## src/rtl/button_pkg.sv

```systemverilog
// Shared types and default timing constants for the pushbutton controller.
// Defaults assume a 100 MHz system clock.
package button_pkg;

  localparam int CLK_FREQ                = 100_000_000;
  localparam int DEFAULT_DEBOUNCE_CYCLES = CLK_FREQ / 50;
  localparam int DEFAULT_LONG_CYCLES     = CLK_FREQ;

  typedef enum logic [2:0] {
    RELEASED,
    PRESS_DEB,
    PRESSED,
    LONG,
    RELEASE_DEB
  } btn_state_t;

endpackage

```

## src/rtl/sync_2ff.sv

```systemverilog
// Two-flop synchroniser for a single asynchronous input.
// The reset value is chosen by the instantiating block.
module sync_2ff #(
  parameter bit RESET_VALUE = 1'b0
) (
  input  logic clk,
  input  logic reset_n,
  input  logic d,
  output logic q
);

  logic meta;

  always_ff @(posedge clk or negedge reset_n) begin
    if (!reset_n) begin
      meta <= RESET_VALUE;
      q    <= RESET_VALUE;
    end else begin
      meta <= d;
      q    <= meta;
    end
  end

endmodule

```

## src/rtl/button_press_ctrl.sv

```systemverilog
// Debounces one pushbutton and classifies each press as short or long.
// A short press toggles control; a long press forces it low.
module button_press_ctrl
  import button_pkg::*;
#(
  parameter int DEBOUNCE_CYCLES = DEFAULT_DEBOUNCE_CYCLES,
  parameter int LONG_CYCLES     = DEFAULT_LONG_CYCLES,
  parameter bit BTN_ACTIVE_LOW  = 1'b0
) (
  input  logic clk,
  input  logic reset_n,
  input  logic btn_in,
  output logic btn_level,
  output logic short_press,
  output logic long_press,
  output logic control
);

  localparam int DEB_W  = $clog2(DEBOUNCE_CYCLES);
  localparam int HOLD_W = $clog2(LONG_CYCLES);
  localparam logic [DEB_W-1:0]  DEB_LAST  = DEB_W'(DEBOUNCE_CYCLES - 1);
  localparam logic [HOLD_W-1:0] HOLD_LAST = HOLD_W'(LONG_CYCLES - 1);

  btn_state_t        state, state_next;
  logic [DEB_W-1:0]  deb_cnt, deb_cnt_next;
  logic [HOLD_W-1:0] hold_cnt, hold_cnt_next;
  logic              was_long, was_long_next;
  logic              btn_level_next, short_next, long_next, control_next;
  logic              btn_raw;
  logic              s;

  assign btn_raw = btn_in ^ BTN_ACTIVE_LOW;

  sync_2ff #(
    .RESET_VALUE(1'b0)
  ) u_sync (
    .clk    (clk),
    .reset_n(reset_n),
    .d      (btn_raw),
    .q      (s)
  );

  always_ff @(posedge clk or negedge reset_n) begin
    if (!reset_n) begin
      state       <= RELEASED;
      deb_cnt     <= '0;
      hold_cnt    <= '0;
      was_long    <= 1'b0;
      btn_level   <= 1'b0;
      short_press <= 1'b0;
      long_press  <= 1'b0;
      control     <= 1'b0;
    end else begin
      state       <= state_next;
      deb_cnt     <= deb_cnt_next;
      hold_cnt    <= hold_cnt_next;
      was_long    <= was_long_next;
      btn_level   <= btn_level_next;
      short_press <= short_next;
      long_press  <= long_next;
      control     <= control_next;
    end
  end

  // hold_cnt is left untouched in RELEASE_DEB so release bounce never restarts the hold.
  always_comb begin
    state_next    = state;
    deb_cnt_next  = deb_cnt;
    hold_cnt_next = hold_cnt;
    was_long_next = was_long;
    case (state)
      RELEASED: begin
        if (s) begin
          deb_cnt_next = '0;
          state_next   = PRESS_DEB;
        end
      end
      PRESS_DEB: begin
        if (!s) begin
          state_next = RELEASED;
        end else if (deb_cnt == DEB_LAST) begin
          state_next    = PRESSED;
          hold_cnt_next = '0;
        end else begin
          deb_cnt_next = deb_cnt + 1'b1;
        end
      end
      PRESSED: begin
        if (!s) begin
          deb_cnt_next  = '0;
          was_long_next = 1'b0;
          state_next    = RELEASE_DEB;
        end else if (hold_cnt == HOLD_LAST) begin
          state_next = LONG;
        end else begin
          hold_cnt_next = hold_cnt + 1'b1;
        end
      end
      LONG: begin
        if (!s) begin
          deb_cnt_next  = '0;
          was_long_next = 1'b1;
          state_next    = RELEASE_DEB;
        end
      end
      RELEASE_DEB: begin
        if (s) begin
          state_next = was_long ? LONG : PRESSED;
        end else if (deb_cnt == DEB_LAST) begin
          state_next = RELEASED;
        end else begin
          deb_cnt_next = deb_cnt + 1'b1;
        end
      end
      default: state_next = RELEASED;
    endcase
  end

  // Release (s=0) is tested first in PRESSED, so it beats hold expiry on the same cycle.
  always_comb begin
    btn_level_next = btn_level;
    control_next   = control;
    short_next     = 1'b0;
    long_next      = 1'b0;
    case (state)
      PRESS_DEB: begin
        if (s && deb_cnt == DEB_LAST) btn_level_next = 1'b1;
      end
      PRESSED: begin
        if (s && hold_cnt == HOLD_LAST) begin
          long_next    = 1'b1;
          control_next = 1'b0;
        end
      end
      RELEASE_DEB: begin
        if (!s && deb_cnt == DEB_LAST) begin
          btn_level_next = 1'b0;
          if (!was_long) begin
            short_next   = 1'b1;
            control_next = ~control;
          end
        end
      end
      default: ;
    endcase
  end

endmodule

```

## config.mk

```make
export PLATFORM = asap7
export DESIGN_NAME = button_press_ctrl
export DESIGN_NICKNAME = d
export VERILOG_FILES = /design/src/rtl/button_pkg.sv /design/src/rtl/sync_2ff.sv /design/src/rtl/button_press_ctrl.sv
export SDC_FILE = /design/constraint.sdc
export NUM_CORES = 1
export LEC_CHECK = 0
export BUFFER_PORTS_ARGS = -buffer_cell BUFx2_ASAP7_75t_R
export CORE_ASPECT_RATIO = 2
export CORE_UTILIZATION = 51
export CORNER = BC
export CTS_BUF_LIST = BUFx8_ASAP7_75t_R
export CTS_CLUSTER_SIZE = 10
export DETAILED_ROUTE_END_ITERATION = 12
export PLACE_DENSITY = 0.69
export SYNTH_ARGS = -nofsm -noshare
export SYNTH_HDL_FRONTEND = slang
export SYNTH_SLANG_ARGS = --single-unit
```

## constraint.sdc

```tcl
# times in ps, capacitances in fF
create_clock -name clk -period 300 [get_ports clk]
set_clock_uncertainty 5 [all_clocks]
set_input_delay 60 -clock clk [delete_from_list [all_inputs] [get_ports clk]]
set_output_delay 60 -clock clk [all_outputs]
set_load 3 [all_outputs]
```

# After elaboration in Yosys (flattened, before gate mapping)
# Cells that the tools add are included.
# Widths: inputs -> output; s select.
# totals
in_bits,3
word_cells,88
out_inout_bits,4
register_bits,58
# classes
addsub,2
bitwise_logic,1
reduce_logical,17
mux,36
n_eq_ne,22
# ops
op,n
$mux 27,4
$mux 21,5
$pmux 21 s4,1
$pmux 27 s2,1
$add 27x1->27 const B,1
$eq 27x27->1 const B,1
$mux 3,8
$add 21x1->21 const B,1
$eq 21x21->1 const B,1
$ne 2x2->1 const B,10
$pmux 3 s5,1
$reduce_and 5->1,3
$mux 1,13
$reduce_bool 2->1,4
$eq 3x2->1 const B,2
$ne 2x1->1 const B,3
$ne 3x3->1 const B,2
$pmux 1 s2,3
$reduce_and 3->1,2
$reduce_and 4->1,1
$reduce_bool 4->1,1
$eq 3x1->1 const B,1
$eq 3x3->1 const B,1
$logic_and 1x1->1,3
other kinds (5),5

# Logic depth before layout (Yosys ltp)
# Gate-level depths: netlist (run 1).
# depth
word_depth,4
ltp_mapped,9
depth_no_buf,7

# Modules after synthesis
# Synthesis (run 1) repeated with hierarchy kept, for this count alone.
# unflattened
cells_unflattened,337
area_unflattened_um2,49.149
# by_module_without_submodules
mod,cells_per_inst,area_per_inst_um2,seq_area_each_um2,instances
button_press_ctrl,332,48.201,21.228,1
sync_2ff,5,0.948,0.758,1

# Worst setup path after synthesis (run 1)
# No wires, ideal clock.
# synth_path
path_type,reg-to-reg
start,reg hold_cnt[9]
end,reg hold_cnt[22]
t_arrival_ps,269.6
t_required_ps,280.4
setup_time_ps,14.6
path_stages_with_launch,9
period_less_slack_ps,289.3
setup_slack_ps,10.7
n_path_buf,1
cell_sequence,DFFASRHQNx1 -> OR3x2 -> OR4x2 -> OR4x1 -> BUFx6f -> OR3x1 -> OR4x2 -> XOR2x2 -> AND2x2
# synth_via
elab_chain_len,4
elab_cells_between_ends,7
cone_classes,add/sub: 1; eq/ne: 2; mux: 3; reduce/logical: 1
# synth_lines
item,line_no,source
start: declaration,button_press_ctrl.sv:26,"logic [HOLD_W-1:0] hold_cnt, hold_cnt_next;"
start signal: assignment,button_press_ctrl.sv:56,hold_cnt <= hold_cnt_next;
$add 27x1->27,button_press_ctrl.sv:96,hold_cnt_next = hold_cnt + 1'b1;
$mux 27,button_press_ctrl.sv:93,end else if (hold_cnt == HOLD_LAST) begin
$mux 27,button_press_ctrl.sv:89,if (!s) begin
$pmux 27 s2,button_press_ctrl.sv:71,case (state)
# Several ways; a longest one is shown, not always the timed one. The select of a mux whose other input is x is not followed.
# A chain may end at the register's enable or synchronous reset.

# Worst setup path after layout (run 1)
# layout_path
start,reg hold_cnt[23]
end,reg hold_cnt[20]
# layout_via
elab_chain_len,3
# layout_lines
item,line_no
$eq 27x27->1,button_press_ctrl.sv:93
$ne 2x2->1 (no line),n/a
$reduce_and 5->1 (no line),n/a
# No other way between the ends.

==> key figures, run 1 <==
Detailed routing
  • WL/cell: 1.903 µm
  • Vias per cell: 6.659
  • M3 wire len: 665 µm
  • Remaining antenna violation count: 0
  • M2 wire length: 299 µm
  • Drt total wl: 1.037 mm
  • First DRT Iteration DRCs: 57
  • DRC Markers: 0
  • M4 wire length: 46 µm
  • Vias post-DR: 3629
  • First drt pass iteration count: 4

Placed design
  • Placed insts: 529
  • Port Buffers: 6
  • Placement Cell Area: 57.74 µm²
  • Routability cong.: around 0.57
  • Detail Placement HPWL: 780.3 µm

GRT
  • Pin count of the biggest net entering global routing: 59
  • Overflow after GRT: 0
  • First-pass GRT wire length: between 1.5 and 2 mm
  • GR Util All Layers: 9.231%
  • Vias in the first global route: approximately 3600

Synthesis
  • Ys flop type: DFFASRHQNx1
  • Async set-reset flop share out of synthesis: 100.0%
  • YS warnings: 1
  • Post-Synthesis Cell Area: 51.50 µm²
  • Sequential area share after synthesis: between 40% and 50%
  • Syn_area_per_cell: 0.1427 µm²
  • Cell count after synthesis: 361
  • Post-synthesis cell type count: 34
  • Yosys reg bits: 58

Hold path
  • Worst hold path class: in -> reg

Clocking
  • Clk root buf: BUFx8
  • Post-CTS setup buffer count: 0
  • Worst-skew pair later-pin latency: 40 ps
  • CTS H-tree depth: 3
  • CTS tree: built
  • Clock-pin slew on the worst setup and hold paths: ~10 ps
  • Hold buffers post-CTS: 0
  • CTS Sinks: 58
  • CTS Buf Count: 9
  • Post-CTS sizing: 0
  • Clk buf depth: 2

STA
  • Final min period: approximately 280 ps
  • Final Cycle Share: 93.55%
  • Hold Violations, Final: 0
  • Worst slew pin tran: 200.7 ps
  • Setup Viol. Count Final: 0
  • Max-slew violations: 0
  • RSZ-0062 raised after global routing: no
  • Rel. slew slack: 37.30%
  • Fmax: 3563 MHz
  • Fin Setup TNS: 0 ps

Cells and area
  • Layout area overhead: 16.36%
  • Utilization after layout: 60.33%
  • Layout cell share with drive strength beyond 1: 22.22%
  • Fin area: around 60 µm²
  • Final std cells w/o fill: 545
  • N_diodes: 0
  • Nets: ~440
  • Commonest cells after routing, fill and taps aside: DFFASRHQNx1, TIEHIx1, INVx1

Floorplanning
  • Ports: 7
  • Effective utilization at floorplan: 51.85%
  • Die area: about 150 µm²
  • Die height: 16.21 µm
  • Die width: between 9 and 10 µm
  • # rows: 52
  • Core area: between 90 and 100 µm²

Pwr
  • Pleak: 28.23 nW
  • Power Dens Cells: approximately 10000 nW/µm²
  • Total power: between 0.6 and 0.7 mW
  • VDD IR-drop max: 2.372 mV

Critical path
  • Critical path's slowest cell: DFFASRHQNx1
  • Max FO, Critical Path: 9
  • Most used cell, CP: AND5x1
  • CP required: 321 ps
  • Crit start category: register
  • CP Cell Sequence: NOR3x1, AND5x1, AND5x1, AND4x1, OR4x1, BUFx3, OR3x1, AND3x1
  • Worst Path Arrival: 301 ps
  • Setup CP Type: reg -> reg
  • Slowest stage delay, CP: roughly 54 ps
  • Crit end category: register

Outcome
  • Status: complete, no violations

Flow run
  • Maxcap violations: 0
-- synth_stat cells (all sizes together) (2+ instances only) --
| cell | number | area share, % |
|---|---|---|
| AOI21 | 9 | 2.0 |
| OAI21 | 20 | 4.5 |
| AND5 | 7 | 1.6 |
| OA31 | 2 | 0.85 |
| OR5 | 8 | 1.8 |
| BUF | 19 | 2.9 |
| AND2 | 13 | 2.2 |
| OR2 | 9 | 1.5 |
| NOR3 | 7 | 2.2 |
| AND3 | 30 | 5.1 |
| DFFASRHQN | 58 | 43 |
| NAND2 | 16 | 2.7 |
| NOR2 | 12 | 2.0 |
| AOI221 | 3 | 1.2 |
| XNOR2 | 3 | 0.93 |
| AO21 | 16 | 2.7 |
| AO31 | 5 | 2.3 |
| OA21 | 7 | 1.4 |
| AOI211 | 4 | 1.4 |
| AND4 | 12 | 2.4 |
| OR3 | 21 | 3.7 |
| XOR2 | 3 | 0.93 |
| OR4 | 20 | 4.0 |
| INV | 43 | 3.7 |
| OA211 | 10 | 2.3 |
-- critical path: cells and delay by family, from the launching register on --
| family | cells | cell delay (ps) |
|---|---|---|
| DFF | 1 | 54 |
| buffers and inverters | 1 | 26 |
| and+or+nand+nor | 7 | 179 |
-- per-stage QoR --
step | setup WS, ps | hold slack, ps
floorplan | 10.74 | 25.83
global placement | 26.64 | 25.93
detailed placement | 24.92 | 26.28
CTS | 23.33 | 12.89
global route | 15.81 | 11.87
finish | 19.36 | 14.14
-- metal layers --
layer / vias up / part of all wire (%) / GRT usage, %
M7: - / 0 / 0
M6: 0 / 0 / 0
M5: 0 / 2.4 / 2.879
M4: 26 / 4.4 / 1.770
M3: 145 / 64 / 23.42
M2: 2067 / 29 / 15.63
M1: 1391 / - / -
-- report_power, final --
part / internal, mW / switching (mW) / leakage [nW]
Combinational: 0.0513 / 0.0896 / 20.6
Sequential: 0.183 / 0.0117 / 5.84
Clock: 0.169 / 0.110 / 1.80
Total: 0.404 / 0.211 / 28.2
-- flip-flops by register name (all words and copies together), names as in the netlist --
| signal | count |
|---|---|
| deb_cnt | 21 |
| control | 1 |
| btn_level | 1 |
| u_sync.meta | 1 |
| long_press | 1 |
| u_sync.q | 1 |
| state | 3 |
| hold_cnt | 27 |
| short_press | 1 |
| was_long | 1 |
-- final cells by class --
type	instances	area (µm²)
well taps	104	3.033
clock buffers	11	1.925
tie cells	58	2.537
inverters	43	1.881
multi-input cells	240	26.11
flip-flops and latches	58	21.99
clock inverters	5	0.2624
fillers	561	39.40
repair buffers	26	2.187
-- final timing paths --
kind | slack [ps] | start | depth (start not counted) | end
min in group asynchronous | 52 | reset_n | 1 | deb_cnt[2]
hold / removal | 14 | btn_in | 1 | u_sync.meta
setup reg to reg | 19 | hold_cnt[23] | 8 | hold_cnt[20]
setup / recovery | 19 | hold_cnt[23] | 8 | hold_cnt[20]
max in group asynchronous | 195 | reset_n | 1 | deb_cnt[17]
hold reg to reg | 27 | u_sync.meta | 1 | u_sync.q
-- kinds of logic (layout without fill, tap and decap cells) --
family | after synthesis | after routing | share of synthesized area, %
other | 1 | 58 | 0.08494
AND/OR/NAND/NOR | 156 | 156 | 29.53
AO/OA/AOI/OAI | 78 | 78 | 19.31
XOR/XNOR | 6 | 6 | 1.869
buffers and inverters | 62 | 85 | 6.512
flip-flops | 58 | 58 | 42.70
Power figures use the tool's default switching activity.
==> run 2, diff against run 1 <==
--- a/config.mk
+++ b/config.mk
@@ -7,12 +7,12 @@
 export LEC_CHECK = 0
 export BUFFER_PORTS_ARGS = -buffer_cell BUFx2_ASAP7_75t_R
 export CORE_ASPECT_RATIO = 2
-export CORE_UTILIZATION = 51
+export CORE_UTILIZATION = 56
 export CORNER = BC
 export CTS_BUF_LIST = BUFx8_ASAP7_75t_R
 export CTS_CLUSTER_SIZE = 10
 export DETAILED_ROUTE_END_ITERATION = 12
-export PLACE_DENSITY = 0.69
+export PLACE_DENSITY = 0.75
 export SYNTH_ARGS = -nofsm -noshare
 export SYNTH_HDL_FRONTEND = slang
 export SYNTH_SLANG_ARGS = --single-unit
==> constraint.sdc (replaced) <==
# times in ps, capacitances in fF
create_clock -name clk -period 362 [get_ports clk]
set_clock_uncertainty 5 [all_clocks]
set_input_delay 72.4 -clock clk [delete_from_list [all_inputs] [get_ports clk]]
set_output_delay 72.4 -clock clk [all_outputs]
set_load 3 [all_outputs]
==> run 2 against run 1 <==
First-iteration DRC count grew 25%. Total power shrank 18%. Critical path depth shrank 1. Largest cell class unchanged. Worst setup slack gained 34 ps. Fmax shrank 9.0%. Register-to-register slack gained 34 ps. Sequential power shrank 17%. Final area shrank 2.7%. Clock power shrank 18%. Wire length shrank 6.0%.
==> key figures, run 2 (synthesis results as in run 1) <==
STA
  • Fmax: 3244 MHz (-9.0%)
  • Setup Viol. Count Final: 0 (unchanged)
  • Final Cycle Share: 85.17% (-8.4 points)
  • Worst slew pin tran: 213.4 ps (+12.76 ps)
  • Max-slew violations: 0 (unchanged)
  • Hold Violations, Final: 0 (unchanged)
  • Setup ws final: 53.70 ps (+34.34 ps)
  • Fin Setup TNS: 0 ps (unchanged)
  • Rel. slew slack: 33.31% (-4.0 points)
  • RSZ-0062 raised after global routing: no
  • Final min period: 308.3 ps (+27.66 ps)

Critical path
  • CP required: 383 ps (+63 ps)
  • R2R setup slack: 54 ps (+34 ps)
  • Slowest stage delay, CP: 56 ps (about the same)
  • Critical path's slowest cell: DFFASRHQNx1
  • Max FO, Critical Path: 6 (-3)
  • R2R cell count: 7 (-1)
  • Critical Path End: hold_cnt[22]
  • CP Cell Sequence: OR3x2, OR4x2, OR4x1, OR3x1, OR4x2, XOR2x2, AND2x2
  • CP Launch Point: hold_cnt[9]
  • Setup CP Type: reg -> reg
  • Reg-to-Reg Start: hold_cnt[9]
  • Crit start category: register
  • Most used cell, CP: OR4x2
  • Worst Path Arrival: 330 ps (+28 ps)
  • Crit end category: register
  • R2r endpoint: hold_cnt[22]

Floorplanning
  • Ports: 7 (unchanged)
  • Die height: 15.56 µm (-4.0%)
  • Effective utilization at floorplan: 57.67% (+5.8 points)
  • # rows: 49 (-5.8%)
  • Die area: 136.6 µm² (-7.4%)
  • Core area: 89.30 µm² (-10%)
  • Die width: 8.780 µm (-3.6%)

GRT
  • GR Util All Layers: 9.123% (-0.11 points)
  • Pin count of the biggest net entering global routing: 59 (unchanged)
  • Overflow after GRT: 0 (unchanged)
  • Vias in the first global route: 3529 (-1.3%)
  • First-pass GRT wire length: 1.591 mm (-5.3%)

Clocking
  • Clk buf depth: 2 (unchanged)
  • Clk root buf: BUFx8
  • CTS Sinks: 58 (unchanged)
  • Worst-skew pair later-pin latency: 40 ps (about the same)
  • CTS tree: built
  • Post-CTS sizing: 0 (unchanged)
  • Clock-pin slew on the worst setup and hold paths: 11 ps (about the same)
  • CTS H-tree depth: 3 (unchanged)
  • CTS Buf Count: 9 (unchanged)
  • Post-CTS setup buffer count: 0 (unchanged)
  • Hold buffers post-CTS: 0 (unchanged)

Cells and area
  • Largest regs: hold_cnt x27, deb_cnt x21, state x3
  • Layout area overhead: 13.22%
  • Nets: 423 (-3.6%)
  • Layout cell share with drive strength beyond 1: 19.76% (-2.5 points)
  • Top reg by flops: hold_cnt
  • Fillers: 501 (-11%)
  • N_diodes: 0 (unchanged)
  • Commonest cells after routing, fill and taps aside: DFFASRHQNx1, TIEHIx1, INVx1
  • Max reg flops: 27 (unchanged)

Detailed routing
  • DRC Markers: 0 (unchanged)
  • Vias per cell: 6.964 (+4.6%)
  • Remaining antenna violation count: 0 (unchanged)
  • Drt total wl: 975 µm (-6.0%)
  • First DRT Iteration DRCs: 71 (+25%)
  • First drt pass iteration count: 2 (-2)
  • WL/cell: 1.864 µm (-2.0%)
  • Vias post-DR: 3642 (+0.36%)

Placed design
  • Port Buffers: 6 (unchanged)
  • Detail Placement HPWL: 734.8 µm (-5.8%)
  • Routability cong.: 0.5874 (+3.4%)
  • DP Worst Slack: 58.91 ps (+33.99 ps)

Flow run
  • Maxcap violations: 0 (unchanged)

Hold path
  • Worst hold path class: in -> reg

Pwr
  • VDD IR-drop max: 2.173 mV (-8.4%)
  • Total power: 0.5024 mW (-18%)
  • Pleak: 26.04 nW (-7.8%)
  • Power Dens Cells: 8617 nW/µm² (-16%)

Outcome
  • Status: complete, no violations
run 2: cell types whose count changed in the layout (fill, tap and decap cells not counted):
cell	previous run	this run
INVx3	1	2
INVx4	0	1
BUFx8	11	10
INVx2	1	2
INVx1	46	44
BUFx3	20	4
run 2: where the power goes:
| group | internal, mW | leakage (nW) | switching, mW |
|---|---|---|---|
| clock | 0.131 | 1.77 | 0.0978 |
| combinational | 0.0375 | 18.4 | 0.0743 |
| sequential | 0.152 | 5.84 | 0.0101 |
run 2: per-stage QoR:
stage               hold WS [ps]  utilization [%]  cell area [µm²]  instances
finish                     26.33            65.29            58.31        523
global route               24.82            65.29            58.31        523
CTS                        25.64            65.29            58.31        523
detailed placement         27.04            62.89            56.16        507
global placement           27.27            62.89            56.16        507
floorplan                  25.83                -            53.99        418
run 2: worst min-delay path by stage:
stage | from | endpoint | cells past startpoint
after floorplan | u_sync.meta | u_sync.q | 1
after global placement | u_sync.meta | u_sync.q | 1
after detailed placement | u_sync.meta | u_sync.q | 1
after CTS | btn_in | u_sync.meta | 1
after global routing | btn_in | u_sync.meta | 1
final | btn_in | u_sync.meta | 1
run 2: cell type report:
class,instances,area (µm²),area share [%]
clock buffers,10,1.750,3.001
clock inverters,6,0.3937,0.6752
inverters,43,1.881,3.226
multi-input cells,240,26.11,44.79
flip-flops and latches,58,21.99,37.71
well taps,98,2.858,4.901
tie cells,58,2.537,4.351
repair buffers,10,0.7873,1.350
run 2: critical path, delay by kind of cell, from the launching register on:
kind | cells | cell delay [ps]
flip-flops | 1 | 56
AND/OR/NAND/NOR | 6 | 204
XOR/XNOR | 1 | 29
run 2: routing by layer:
layer  vias up  wire length, µm  global-route usage, %  part of all wire (%)
M7           -                0                      0                     0
M6           0                0                      0                     0
M5           0               25                  3.005                   2.6
M4          25               55                  2.416                   5.6
M3         170              616                  23.50                    63
M2        2088              277                  14.42                    28
M1        1359                -                      -                     -
